## config.mk

```make
export PLATFORM = ihp-sg13g2
export DESIGN_NAME = seg7_scan_controller
export DESIGN_NICKNAME = d
export VERILOG_FILES = /design/src/rtl/seg7_scan_controller.sv
export SDC_FILE = /design/constraint.sdc
export NUM_CORES = 1
export LEC_CHECK = 0
export ABC_AREA = 0
export BUFFER_PORTS_ARGS = -buffer_cell sg13g2_buf_2
export CAP_MARGIN = 0
export CORE_ASPECT_RATIO = 0.5
export CORE_UTILIZATION = 40
export DETAILED_ROUTE_END_ITERATION = 10
export PLACE_DENSITY = 0.62
export SLEW_MARGIN = 20
export SYNTH_ARGS = -nofsm -noshare
export SYNTH_HDL_FRONTEND = slang
export SYNTH_SLANG_ARGS = --single-unit
```

## constraint.sdc

```tcl
create_clock -name clk -period 1.9 [get_ports clk]
set_clock_uncertainty 0.15 [all_clocks]
set_input_delay 0.38 -clock clk [delete_from_list [all_inputs] [get_ports clk]]
set_output_delay 0.38 -clock clk [all_outputs]
set_load 0.02 [all_outputs]
```

## src/rtl/seg7_scan_controller.sv

```systemverilog
// seg7_scan_controller
// Time-multiplexed scan of a bank of 7-segment digits through one shared glyph
// decoder. A glyph buffer is written by game logic. Each digit slot is
// SCAN_DIV cycles long and starts with a BLANK_CYC-cycle anti-ghost gap. Masked
// digits blink with a half-period of BLINK_FRAMES full frames.
module seg7_scan_controller #(
  parameter int DIGITS       = 8,
  parameter int SCAN_DIV     = 1000,
  parameter int BLANK_CYC    = 50,
  parameter int BLINK_FRAMES = 64
) (
  input  logic              clk,
  input  logic              rst_n,
  input  logic              wr_en,
  input  logic [2:0]        wr_addr,
  input  logic [7:0]        wr_glyph,
  input  logic              blink_we,
  input  logic [DIGITS-1:0] blink_mask_in,
  output logic [7:0]        glyph_code,
  output logic [DIGITS-1:0] digit_sel,
  output logic              frame_tick
);

  localparam int DW = $clog2(SCAN_DIV);
  localparam int IW = $clog2(DIGITS);
  localparam int FW = (BLINK_FRAMES > 1) ? $clog2(BLINK_FRAMES) : 1;

  localparam logic [DW-1:0] DIV_LAST    = DW'(SCAN_DIV - 1);
  localparam logic [DW-1:0] BLANK_LIM   = DW'(BLANK_CYC);
  localparam logic [IW-1:0] IDX_LAST    = IW'(DIGITS - 1);
  localparam logic [FW-1:0] FR_LAST     = FW'(BLINK_FRAMES - 1);
  localparam logic [7:0]    BLANK_GLYPH = 8'd34;

  logic [DW-1:0]     div_cnt_q, div_cnt_d;
  logic [IW-1:0]     idx_q, idx_d;
  logic [FW-1:0]     frame_cnt_q, frame_cnt_d;
  logic              blink_phase_q, blink_phase_d;
  logic [7:0]        glyph_code_q, glyph_code_d;
  logic [DIGITS-1:0] digit_sel_q, digit_sel_d;
  logic              frame_tick_q, frame_tick_d;
  logic [DIGITS-1:0] blink_mask_q;
  logic [7:0]        glyph_buf_q [DIGITS];

  logic          slot_end_s;
  logic          frame_end_s;
  logic [IW-1:0] next_idx_s;
  logic          wr_hit_s;

  // Next-state logic for the scan counters and the registered display outputs.
  always_comb begin
    slot_end_s  = (div_cnt_q == DIV_LAST);
    frame_end_s = slot_end_s && (idx_q == IDX_LAST);
    wr_hit_s    = wr_en && ({1'b0, wr_addr} < 4'(DIGITS));

    if (idx_q == IDX_LAST) begin
      next_idx_s = '0;
    end else begin
      next_idx_s = idx_q + IW'(1);
    end

    if (slot_end_s) begin
      div_cnt_d = '0;
      idx_d     = next_idx_s;
      // Buffer and mask are read before this edge's writes land, so a
      // same-edge write shows on the next visit.
      if (!blink_phase_q && blink_mask_q[next_idx_s]) begin
        glyph_code_d = BLANK_GLYPH;
      end else begin
        glyph_code_d = glyph_buf_q[next_idx_s];
      end
    end else begin
      div_cnt_d    = div_cnt_q + DW'(1);
      idx_d        = idx_q;
      glyph_code_d = glyph_code_q;
    end

    if (frame_end_s) begin
      if (frame_cnt_q == FR_LAST) begin
        frame_cnt_d   = '0;
        blink_phase_d = ~blink_phase_q;
      end else begin
        frame_cnt_d   = frame_cnt_q + FW'(1);
        blink_phase_d = blink_phase_q;
      end
    end else begin
      frame_cnt_d   = frame_cnt_q;
      blink_phase_d = blink_phase_q;
    end

    // Strobe follows the next-state counters so it changes on the same edge
    // as glyph_code and never pairs a digit with another digit's glyph.
    if (div_cnt_d < BLANK_LIM) begin
      digit_sel_d = '1;
    end else begin
      digit_sel_d = ~(DIGITS'(1) << idx_d);
    end

    frame_tick_d = frame_end_s;
  end

  // State registers, glyph buffer and blink mask with synchronous reset.
  always_ff @(posedge clk) begin
    if (!rst_n) begin
      div_cnt_q     <= '0;
      idx_q         <= '0;
      frame_cnt_q   <= '0;
      blink_phase_q <= 1'b1;
      glyph_code_q  <= BLANK_GLYPH;
      digit_sel_q   <= '1;
      frame_tick_q  <= 1'b0;
      blink_mask_q  <= '0;
      for (int i = 0; i < DIGITS; i++) begin
        glyph_buf_q[i] <= BLANK_GLYPH;
      end
    end else begin
      div_cnt_q     <= div_cnt_d;
      idx_q         <= idx_d;
      frame_cnt_q   <= frame_cnt_d;
      blink_phase_q <= blink_phase_d;
      glyph_code_q  <= glyph_code_d;
      digit_sel_q   <= digit_sel_d;
      frame_tick_q  <= frame_tick_d;
      if (wr_hit_s) begin
        glyph_buf_q[wr_addr[IW-1:0]] <= wr_glyph;
      end
      if (blink_we) begin
        blink_mask_q <= blink_mask_in;
      end
    end
  end

  assign glyph_code = glyph_code_q;
  assign digit_sel  = digit_sel_q;
  assign frame_tick = frame_tick_q;

endmodule

```

After elaboration in Yosys (flattened, before gate mapping)
Memories as Yosys holds them, arrays and structs flattened.
Cells that the tools add are included.

word-level totals
  logic and storage cells = 41
  input bits = 23
  RAM bits = 64
  memories = 1
  register bits = 45

cells by class
  bitwise gates (word level) = 3
  equal/unequal tests = 3
  muxes and demuxes = 14
  reductions and logical operators = 6
  $lt $le $gt $ge = 2
  shift-type cells = 1
  add/subtract/negate cells = 3

memory list
  memory       words  bits a word  read ports  clocked after memory_dff  write ports  line  source
  glyph_buf_q  8      8            1           0                         8            42    logic [7:0] glyph_buf_q [DIGITS];

operators with widths
  cell                                                 number
  2-to-1 mux 8 bit                                     2
  adder 10 x 1 -> 10 bit, second input constant        1
  equality test 10 bit, second input constant          1
  < comparator 10 x 6 -> 1 bit, second input constant  1
  2-to-1 mux 10 bit                                    1
  2-to-1 mux 3 bit                                     3
  NOT 8 bit                                            1
  OR reduction 8 bit                                   1
  left shift 1 x 3 -> 8 bit, first input constant      1
  adder 6 x 1 -> 6 bit, second input constant          1
  equality test 6 bit, second input constant           1
  2-to-1 mux 1 bit                                     6
  2-to-1 mux 6 bit                                     1
  < comparator 3 x 4 -> 1 bit, second input constant   1
  adder 3 x 1 -> 3 bit, second input constant          1
  binary-select mux 1 bit (select 3 bit)               1
  equality test 3 bit, second input constant           1
  logical AND 1 bit                                    2
  NOT 1 bit                                            2
  AND reduction 2 bit                                  1
  OR reduction 2 bit                                   1
  logical NOT 1 bit                                    1

Depth between registers and ports, before layout
Gate-level depths: netlist (run 1).

  depth in word-level cells = 6
  depth in mapped cells = 9

Least setup slack after synthesis (run 1)
Ideal clock, no wire load.

  path kind = reg-to-reg
  from = register div_cnt_q[3]
  to = register frame_cnt_q[3]
  arrival = 1274 ps
  slack = 359 ps
  clock period less this slack = 1541 ps
  buffers on the path = 2
  setup time = 117 ps
  cell stages (with the launch flop) = 9
  data required time = 1633 ps
  cell sequence = dfrbpq_1 -> buf_2 -> or2_1 -> nor4_2 -> and4_1 -> buf_8 -> nand4_1 -> xnor2_1 -> and2_1

between the ends
  word-level cells in the longest chain between the ends = 2

ends and longest elaborated chain
  what                    line  source
  start, declared         34    logic [DW-1:0] div_cnt_q, div_cnt_d;
  start signal, assigned  116   div_cnt_q <= div_cnt_d;
  equality test 10 bit    51    slot_end_s = (div_cnt_q == DIV_LAST);
  logical AND 1 bit       52    frame_end_s = slot_end_s && (idx_q == IDX_LAST);
  end signal, assigned    118   frame_cnt_q <= frame_cnt_d;
  end, declared           36    logic [FW-1:0] frame_cnt_q, frame_cnt_d;

Every way passes these cells.
A chain may end at the register's enable or synchronous reset.

Worst setup path after layout (run 1)
  from = register div_cnt_q[0]
  to = register digit_sel_q[5], in the netlist digit_sel[5]

between the ends
  word-level cells in the longest chain between the ends = 4
  elaborated cells between the ends (all ways) = 8
  classes of those cells = add/sub (1); order compare (1); eq/ne (1); shift (1); mux (2); bitwise (1); reduce/logical (1)

ends and longest elaborated chain
  what                                                                       line    source
  adder 10 x 1 -> 10 bit or equality test 10 bit (tied branches)             72, 51
  2-to-1 mux 10 bit or 2-to-1 mux 3 bit (tied branches)                      61      if (slot_end_s) begin
  < comparator 10 x 6 -> 1 bit or left shift 1 x 3 -> 8 bit (tied branches)  92, 95
  OR reduction 2 bit (no source line) or NOT 8 bit (tied branches)           -
  end signal, assigned                                                       121     digit_sel_q <= digit_sel_d;
  end, declared                                                              39      logic [DIGITS-1:0] digit_sel_q, digit_sel_d;

Parallel ways exist; a longest one is shown, timed or not.

==> results.py, run 1 <==
metrics = {
    "floorplan": {
        "io_pins": 40,
        "dieArea_mm2": 0.0372,
        "die_y_um": 145,
        "die_x_um": 256,
        "n_tap_cell": 0,
        "core-area_mm2": 0.0233,
        "rows": 28,
        "start_util_pct": 41.8,
    },
    "place": {
        "io_buffers": 39,
        "gp_congestion": 0.440,
        "hpwl_um": 11900,
    },
    "worst_setup_path": {
        "slowest_stage": "dfrbpq_1",
        "critPathKind": "flip-flop to flip-flop",
        "critPathMaxStageDelay_ns": 0.23,
        "r2r-start": "div_cnt_q[0]$_SDFF_PP0_",
        "cp-startpoint": "div_cnt_q[0]$_SDFF_PP0_",
        "crit_chain": "nand3_1 -> nor4_2 -> buf_1 -> xor2_1 -> and2_1 -> nand4_1",
        "rrSetupSlack_ns": 0.29,
        "r2r_end": "digit_sel[5]$_SDFF_PP1_",
        "crit_path_end_kind": "flip-flop",
        "critPathBufInv": 1,
        "arrival_ns": 1.60,
        "critPathCapture": "digit_sel[5]$_SDFF_PP1_",
        "worstSetupStartpointType": "flip-flop",
        "crit_fanout": 7,
        "cp.depth": 6,
        "cp_top_family": "simple AND/OR/NAND/NOR gates",
        "required_ns": 1.89,
        "reg2regPathDepth": 6,
    },
    "drt": {
        "firstDrtPassIters": 4,
        "dr_wl_metal3_um": 6910,
        "wirelength_metal2_um": 8700,
        "routed_via_density": 5.35,
        "wl_um": 15700,
        "postRouteAntennaNets": 0,
        "highest-signal-layer": "Metal4",
        "drc_errors": 0,
        "wl_per_cell_um": 22.7,
        "vias": 3696,
        "metal4_length_um": 97,
        "drt_iter0_markers": 183,
    },
    "cells_and_area": {
        "seqCellArea_mm2": 0.00534,
        "nets": 713,
        "area_delta_synth_final_pct": 19.0,
        "utilization_pct": 49.8,
        "n_fill_cell": 1310,
        "multiInputGateArea_mm2": 0.00392,
        "num_antenna_cells": 0,
        "drive_above_1_share_pct": 8.97,
        "final_cell_mix": "dfrbpq_1 (109), tiehi (109), nand2_1 (101)",
    },
    "logic_synthesis": {
        "synth-seq-cells": 109,
        "yosys.area.top_type_share_pct": 54.7,
        "synth_top_cell_by_area": "dfrbpq_1",
        "yosys_warnings": 1,
        "syn_inst": 525,
        "yosysSeqAreaShare_pct": 54.7,
        "syn_area_per_cell_um2": 18.6,
        "synth_comb_area_leader": "simple AND/OR/NAND/NOR gates",
        "synth_area_mm2": 0.00976,
        "synth_ff_type": "dfrbpq_1",
        "synth.area.top_cells": "dfrbpq_1 (55%), nand2_1 (7.5%), mux4_1 (6.6%)",
        "synth_xor_area_share_pct": 2.53,
        "synth_simple_gate_area_share_pct": 19.3,
        "synth.mux.area_fraction_pct": 11.1,
        "synth-compound-area-share_pct": 7.27,
        "synth.distinct_cells": 31,
    },
    "sta": {
        "tightest_slew_ns": 0.366,
        "fmax_mhz": 621,
        "period_share_pct": 84.7,
        "min_period_ns": 1.61,
        "tns_ns": 0,
        "setup_violations": 0,
        "worst_slew_margin_rel_pct": 85.4,
        "slew_viol_final": 0,
        "hold_viol": 0,
        "drv_fanout": 1,
        "grt_setup_unrepaired": "no",
    },
    "clocking": {
        "cts_tree": "done",
        "clock_sink_count": 109,
        "cts_resized": 0,
        "cts_setup_buffers": 0,
        "clkTransAtPathRegs_ns": 0.03,
        "postCtsHoldBufs": 0,
        "cts_root_buf": "buf_8",
        "cts-htree-levels": 4,
        "numCtsBuffers": 17,
        "clk_path_buf_depth": 2,
        "insertion_delay_ns": 0.30,
    },
    "global_route": {
        "overflow": 0,
        "grt_usage_pct": 5.89,
        "grt_pass1_vias": 3951,
        "grt_max_degree": 17,
        "antenna_found_initial": 0,
        "grt_pass1_wl_um": 25400,
    },
    "outcome": {
        "violations": "max-fanout violations",
        "outcome": "finished, violations left",
    },
    "power": {
        "leakage_nw": 794,
        "power_density_mw_per_mm2": 445,
        "ir_drop_mv": 7.38,
    },
    "worst_hold_path": {
        "min_path_type": "flip-flop to flip-flop",
    },
    "flow_run": {
        "maxCapViolations": 0,
    },
}
-- cell families after synthesis --
family | count (synthesis)
mux | 41
xor+xnor | 17
simple gates | 220
other cells | 1
flops | 109
buf+inv | 60
compound gates | 77
-- synthesized netlist by cell type, types with 4 or more instances --
library cell	count
a21oi_1	9
a22oi_1	4
and2_1	27
and3_1	5
buf_1	42
buf_8	4
dfrbpq_1	109
inv_1	11
mux2_1	24
mux4_1	17
nand2_1	101
nand2b_1	21
nand3_1	14
nand4_1	13
nor2_1	13
nor2b_1	12
o21ai_1	63
xnor2_1	12
xor2_1	5
-- routing by layer --
layer / global-route usage (%) / up-vias
Metal2: 14.3 / 1573
Metal5: 0 / -
Metal1: - / 2099
Metal4: 0 / 0
Metal3: 9.68 / 24
-- worst min-delay path, cell delays in order (launching register included) --
cell and delay, ns:
dfrbpq_1 0.17, inv_1 0.03, a22oi_1 0.04
-- report_power, final --
| part | internal [W] | switching [W] |
|---|---|---|
| combinational | 0.0000619 | 0.0000906 |
| sequential | 0.00308 | 0.0000161 |
| clock | 0.00126 | 0.000645 |
-- cell type report --
cell class | instances | share of cell area [%]
clock inverters | 3 | 0.141
tie cells | 109 | 6.82
multi-input cells | 355 | 33.8
flip-flops and latches | 109 | 46.0
repair buffers | 87 | 6.27
inverters | 11 | 0.516
clock buffers | 17 | 6.46
-- stage by stage --
step | setup slack (ns) | std cells | cell area [um2] | hold WS (ns) | power [W]
3_5_place_dp | 0.307 | 671 | 10800 | 0.129 | 0.00327
3_3_place_gp | 0.323 | 671 | 10800 | 0.127 | 0.00327
2_1_floorplan | 0.359 | 633 | 10500 | 0.116 | 0.00323
5_1_grt | 0.162 | 691 | 11600 | 0.140 | 0.00531
6_report | 0.291 | 691 | 11600 | 0.137 | 0.00516
4_1_cts | 0.297 | 691 | 11600 | 0.132 | 0.00521
-- how the worst min path moves through the flow --
| stage | startpoint | to | slack, ns | cells after the start |
|---|---|---|---|---|
| finish | glyph_code[1]$_SDFFE_PN1P_ | glyph_code[1]$_SDFFE_PN1P_ | 0.14 | 2 |
| global route | wr_glyph[2] | glyph_buf_q[2][2]$_SDFFCE_PN0P_ | 0.14 | 3 |
| CTS | wr_glyph[2] | glyph_buf_q[6][2]$_SDFFCE_PN0P_ | 0.13 | 3 |
| detailed placement | glyph_code[1]$_SDFFE_PN1P_ | glyph_code[1]$_SDFFE_PN1P_ | 0.13 | 2 |
| global placement | glyph_code[6]$_SDFFE_PN0P_ | glyph_code[6]$_SDFFE_PN0P_ | 0.13 | 2 |
| floorplan | glyph_buf_q[1][0]$_SDFFCE_PN0P_ | glyph_buf_q[1][0]$_SDFFCE_PN0P_ | 0.12 | 2 |
-- flip-flops by register name, indices dropped and copies added, names as in the netlist --
name	count
div_cnt_q	10
blink_mask_q	8
idx_q	3
glyph_buf_q	64
digit_sel	8
frame_tick	1
frame_cnt_q	6
blink_phase_q	1
glyph_code	8
(Power assumes the default switching activity.)
==> inputs of run 2 (changes only) <==
Clock period 1.9 ns to 1.6 ns, I/O delays scaled along.
==> run 2 against run 1 <==
Compared with the run above:
- the run still ends with max-fanout violations unresolved
- critical path type unchanged
- global-route usage increased by 0.21 points
- highest routed layer unchanged
- power rose by 19%
- clock power increased by 19%
==> results.py, run 2 (synthesized netlist as in run 1, its figures left out) <==
metrics = {
    "outcome": {
        "outcome": "finished, violations left",
        "violations": "max-fanout violations",
    },
    "power": {
        "ir_drop_mv": 8.36,
        "leakage_nw": 786,
        "total_power_w": 0.00614,
        "power_density_mw_per_mm2": 524,
    },
    "clocking": {
        "numCtsBuffers": 17,
        "clock_sink_count": 109,
        "clkTransAtPathRegs_ns": 0.03,
        "clk_path_buf_depth": 2,
        "cts_tree": "done",
        "cts-htree-levels": 4,
        "insertion_delay_ns": 0.30,
        "cts_root_buf": "buf_8",
    },
    "drt": {
        "drt_iter0_markers": 155,
        "dr_wl_metal3_um": 7210,
        "firstDrtPassIters": 4,
        "wl_um": 16400,
        "vias": 3799,
        "postRouteAntennaNets": 0,
        "metal4_length_um": 163,
        "wl_per_cell_um": 23.4,
        "wirelength_metal2_um": 9040,
        "routed_via_density": 5.41,
        "drc_errors": 0,
    },
    "flow_run": {
        "maxCapViolations": 0,
    },
    "global_route": {
        "grt_usage_pct": 6.10,
        "antenna_found_initial": 0,
        "overflow": 0,
        "grt_pass1_wl_um": 26500,
        "grt_pass1_vias": 4100,
        "grt_max_degree": 17,
    },
    "sta": {
        "slew_viol_final": 0,
        "hold_viol": 0,
        "period_share_pct": 92.2,
        "fmax_mhz": 678,
        "timing.final.ws_setup_ns": 0.124,
        "min_period_ns": 1.48,
        "drv_fanout": 1,
        "setup_violations": 0,
        "tightest_slew_ns": 0.344,
        "worst_slew_margin_rel_pct": 86.3,
    },
    "floorplan": {
        "dieArea_mm2": 0.0372,
        "core-area_mm2": 0.0233,
        "die_x_um": 256,
        "n_tap_cell": 0,
        "die_y_um": 145,
        "start_util_pct": 41.8,
        "io_pins": 40,
        "rows": 28,
    },
    "cells_and_area": {
        "reg_top3": "glyph_buf_q x64, div_cnt_q x10",
        "final_cell_mix": "dfrbpq_1 (109), tiehi (109), nand2_1 (101)",
        "utilization_pct": 50.3,
        "num_antenna_cells": 0,
        "regMostFlops": "glyph_buf_q",
        "multiInputGateArea_mm2": 0.00392,
        "seqCellArea_mm2": 0.00534,
        "nets": 724,
        "stdcell_area_mm2": 0.0117,
        "area_delta_synth_final_pct": 20.2,
        "final_cell_count_no_fill": 702,
        "largest_reg_flops": 64,
        "drive_above_1_share_pct": 10.7,
        "n_fill_cell": 1322,
    },
    "worst_setup_path": {
        "arrival_ns": 1.49,
        "crit_fanout": 7,
        "critPathKind": "flip-flop to flip-flop",
        "worstSetupStartpointType": "flip-flop",
        "crit_path_end_kind": "flip-flop",
        "required_ns": 1.61,
    },
    "place": {
        "io_buffers": 39,
        "hpwl_um": 12500,
        "pre_cts_ws_ns": 0.0548,
        "place_area_mm2": 0.0109,
        "dp.cells": 680,
        "gp_congestion": 0.440,
    },
    "worst_hold_path": {
        "min_path_type": "input port to flip-flop",
    },
}
## run 2: changes by cell type in the layout (fill, tap and decap cells not counted)
cell	before	now
and3_2	0	1
buf_2	40	51
buf_1	45	44
buf_8	2	3
and3_1	5	4
## run 2: layout make-up
class                   count  share of cell area [%]
clock buffers              17                    6.39
clock inverters             3                   0.139
inverters                  11                   0.511
multi-input cells         355                    33.5
flip-flops and latches    109                    45.6
tie cells                 109                    6.75
repair buffers             98                    7.20
## run 2: per-stage QoR
| step | hold slack, ns | TNS, ns |
|---|---|---|
| after detailed placement | 0.128 | 0 |
| after global placement | 0.129 | 0 |
| after floorplan | 0.116 | 0 |
| after global routing | 0.0824 | -0.0237 |
| after CTS | 0.0772 | 0 |
| final | 0.0931 | 0 |
## run 2: where the power goes
group | internal (W) | switching (W)
Clock | 0.00150 | 0.000773
Sequential | 0.00366 | 0.0000209
Combinational | 0.0000759 | 0.000109
Total | 0.00523 | 0.000903
## run 2: worst paths after layout
| check | startpoint | slack, ns | endpoint | cells past startpoint |
|---|---|---|---|---|
| max | div_cnt_q[0]$_SDFF_PP0_ | 0.12 | glyph_code[4]$_SDFFE_PN0P_ | 6 |
| min | wr_glyph[2] | 0.09 | glyph_buf_q[0][2]$_SDFFCE_PN0P_ | 3 |
| max reg2reg | div_cnt_q[0]$_SDFF_PP0_ | 0.12 | glyph_code[4]$_SDFFE_PN0P_ | 6 |
| min reg2reg | glyph_code[6]$_SDFFE_PN0P_ | 0.13 | glyph_code[6]$_SDFFE_PN0P_ | 2 |
## run 2: layer usage
metal	up-vias	GRT usage [%]	part of all wire, %
Metal1	2121	-	-
Metal5	-	0	0
Metal2	1640	15.2	55
Metal3	38	9.74	44
Metal4	0	0	0.99
## run 2: critical path, cell delays in order (launching register included)
cell      delay, ns
dfrbpq_1       0.24
nand3_1        0.13
nor4_2         0.19
buf_2          0.17
nand4_1        0.15
nand2b_2       0.20
o21ai_1        0.12
## run 2: what timing repair did
item / 4_1_cts / 5_1_grt
hold buffers: 0 / 0
setup buffers: 0 / 3
endpoints found under the setup margin: 0 / 19
resized for setup: 0 / 2
==> inputs of run 3 (changes only) <==
Settings changed: CTS_BUF_LIST from default to sg13g2_buf_16.
==> run 3 against run 2 <==
Compared with the run above:
- the run still ends with max-fanout violations unresolved
- non-clock buffer count is 1 lower
- cell area is 0.14% higher
- global-route usage hardly changed
- register-to-register slack hardly changed
- final cell count is 0.14% lower
- critical path depth stayed put
- combinational power hardly changed
- hold slack better by 0.039 ns
- via count hardly changed
- critical endpoint unchanged
- largest cell class unchanged
==> results.py, run 3 (synthesized netlist as in run 1, its figures left out) <==
metrics = {
    "outcome": {
        "outcome": "finished, violations left",
        "violations": "max-fanout violations",
    },
    "floorplan": {
        "die_x_um": 256,
        "start_util_pct": 41.8,
        "dieArea_mm2": 0.0372,
        "rows": 28,
        "io_pins": 40,
        "die_y_um": 145,
        "n_tap_cell": 0,
        "core-area_mm2": 0.0233,
    },
    "global_route": {
        "grt_usage_pct": 6.08,
        "grt_max_degree": 17,
        "overflow": 0,
        "grt_pass1_vias": 4100,
        "antenna_found_initial": 0,
        "grt_pass1_wl_um": 26500,
    },
    "worst_setup_path": {
        "crit_path_end_kind": "flip-flop",
        "worstSetupStartpointType": "flip-flop",
        "arrival_ns": 1.41,
        "required_ns": 1.53,
        "crit_fanout": 7,
        "critPathKind": "flip-flop to flip-flop",
    },
    "cells_and_area": {
        "reg_top3": "glyph_buf_q x64, div_cnt_q x10",
        "num_antenna_cells": 0,
        "seqCellArea_mm2": 0.00534,
        "regMostFlops": "glyph_buf_q",
        "largest_reg_flops": 64,
        "area_delta_synth_final_pct": 20.3,
        "multiInputGateArea_mm2": 0.00392,
        "drive_above_1_share_pct": 10.8,
        "final_cell_count_no_fill": 701,
        "nets": 723,
        "final_cell_mix": "dfrbpq_1 (109), tiehi (109), nand2_1 (101)",
        "n_fill_cell": 1321,
    },
    "drt": {
        "wl_per_cell_um": 23.3,
        "routed_via_density": 5.42,
        "vias": 3796,
        "postRouteAntennaNets": 0,
        "firstDrtPassIters": 4,
        "drc_errors": 0,
        "drt_iter0_markers": 154,
        "wl_um": 16300,
    },
    "sta": {
        "min_period_ns": 1.48,
        "timing.final.ws_setup_ns": 0.121,
        "drv_fanout": 1,
        "setup_violations": 0,
        "tightest_slew_ns": 0.344,
        "period_share_pct": 92.4,
        "hold-worst-slack_ns": 0.133,
        "worst_slew_margin_rel_pct": 86.3,
        "slew_viol_final": 0,
        "fmax_mhz": 676,
        "hold_viol": 0,
    },
    "power": {
        "power_density_mw_per_mm2": 526,
        "leakage_nw": 785,
        "ir_drop_mv": 8.31,
        "total_power_w": 0.00617,
    },
    "place": {
        "pre_cts_ws_ns": 0.0548,
        "io_buffers": 39,
        "dp.cells": 680,
        "gp_congestion": 0.440,
        "hpwl_um": 12500,
    },
    "clocking": {
        "cts_root_buf": "buf_16",
        "clkTransAtPathRegs_ns": 0.03,
        "insertion_delay_ns": 0.22,
        "clk_path_buf_depth": 2,
        "numCtsBuffers": 17,
        "clock_sink_count": 109,
        "cts_tree": "done",
        "cts-htree-levels": 4,
    },
    "flow_run": {
        "maxCapViolations": 0,
    },
    "worst_hold_path": {
        "min_path_type": "flip-flop to flip-flop",
    },
}
-- run 3: cell types whose count changed in the layout (fill, tap and decap cells not counted), sizes merged --
cell | previous run | this run
buf | 115 | 114
-- run 3: final timing paths --
path                                   start                    endpoint  slack, ns  depth (start not counted)
hold reg to reg   glyph_code[6]$_SDFFE_PN0P_  glyph_code[6]$_SDFFE_PN0P_       0.13                          2
setup / recovery     div_cnt_q[6]$_SDFF_PN0_  glyph_code[4]$_SDFFE_PN0P_       0.12                          6
setup reg to reg     div_cnt_q[6]$_SDFF_PN0_  glyph_code[4]$_SDFFE_PN0P_       0.12                          6
hold / removal    glyph_code[6]$_SDFFE_PN0P_  glyph_code[6]$_SDFFE_PN0P_       0.13                          2
-- run 3: worst max-delay path: stages (launching register included) --
cell      delay [ns]
dfrbpq_1        0.23
nand3_1         0.17
nor4_2          0.17
buf_2           0.16
nand4_1         0.15
nand2b_2        0.20
o21ai_1         0.12
-- run 3: routing by layer --
layer | global-route usage (%) | wire [um] | up-vias
Metal1 | - | - | 2119
Metal2 | 15.1 | 8960 | 1636
Metal3 | 9.80 | 7200 | 38
Metal4 | 0 | 174 | 3
Metal5 | 0 | 6 | -
-- run 3: area by class of cell --
| cell class | count | area share (%) |
|---|---|---|
| clock buffer | 17 | 6.57 |
| timing repair buffer | 97 | 7.13 |
| sequential | 109 | 45.5 |
| tie | 109 | 6.74 |
| inverter | 11 | 0.510 |
| multi-input combinational | 355 | 33.4 |
| clock inverter | 3 | 0.139 |
-- run 3: power by group --
part | internal, W | switching (W)
registers | 0.00366 | 0.0000208
logic | 0.0000759 | 0.000110
clock network | 0.00154 | 0.000767
total | 0.00527 | 0.000897
-- run 3: what timing repair did --
item | in CTS | in global routing
hold buffers | 0 | 0
setup buffers | 0 | 2
setup endpoints to repair | 0 | 19
gates resized for setup | 0 | 3
-- run 3: per-stage QoR --
step / setup TNS (ns) / area (um2) / util, %
floorplan: 0 / 10500 / -
global placement: 0 / 10900 / 46.9
detailed placement: 0 / 10900 / 46.9
CTS: 0 / 11700 / 50.3
global route: -0.0154 / 11700 / 50.3
finish: 0 / 11700 / 50.3
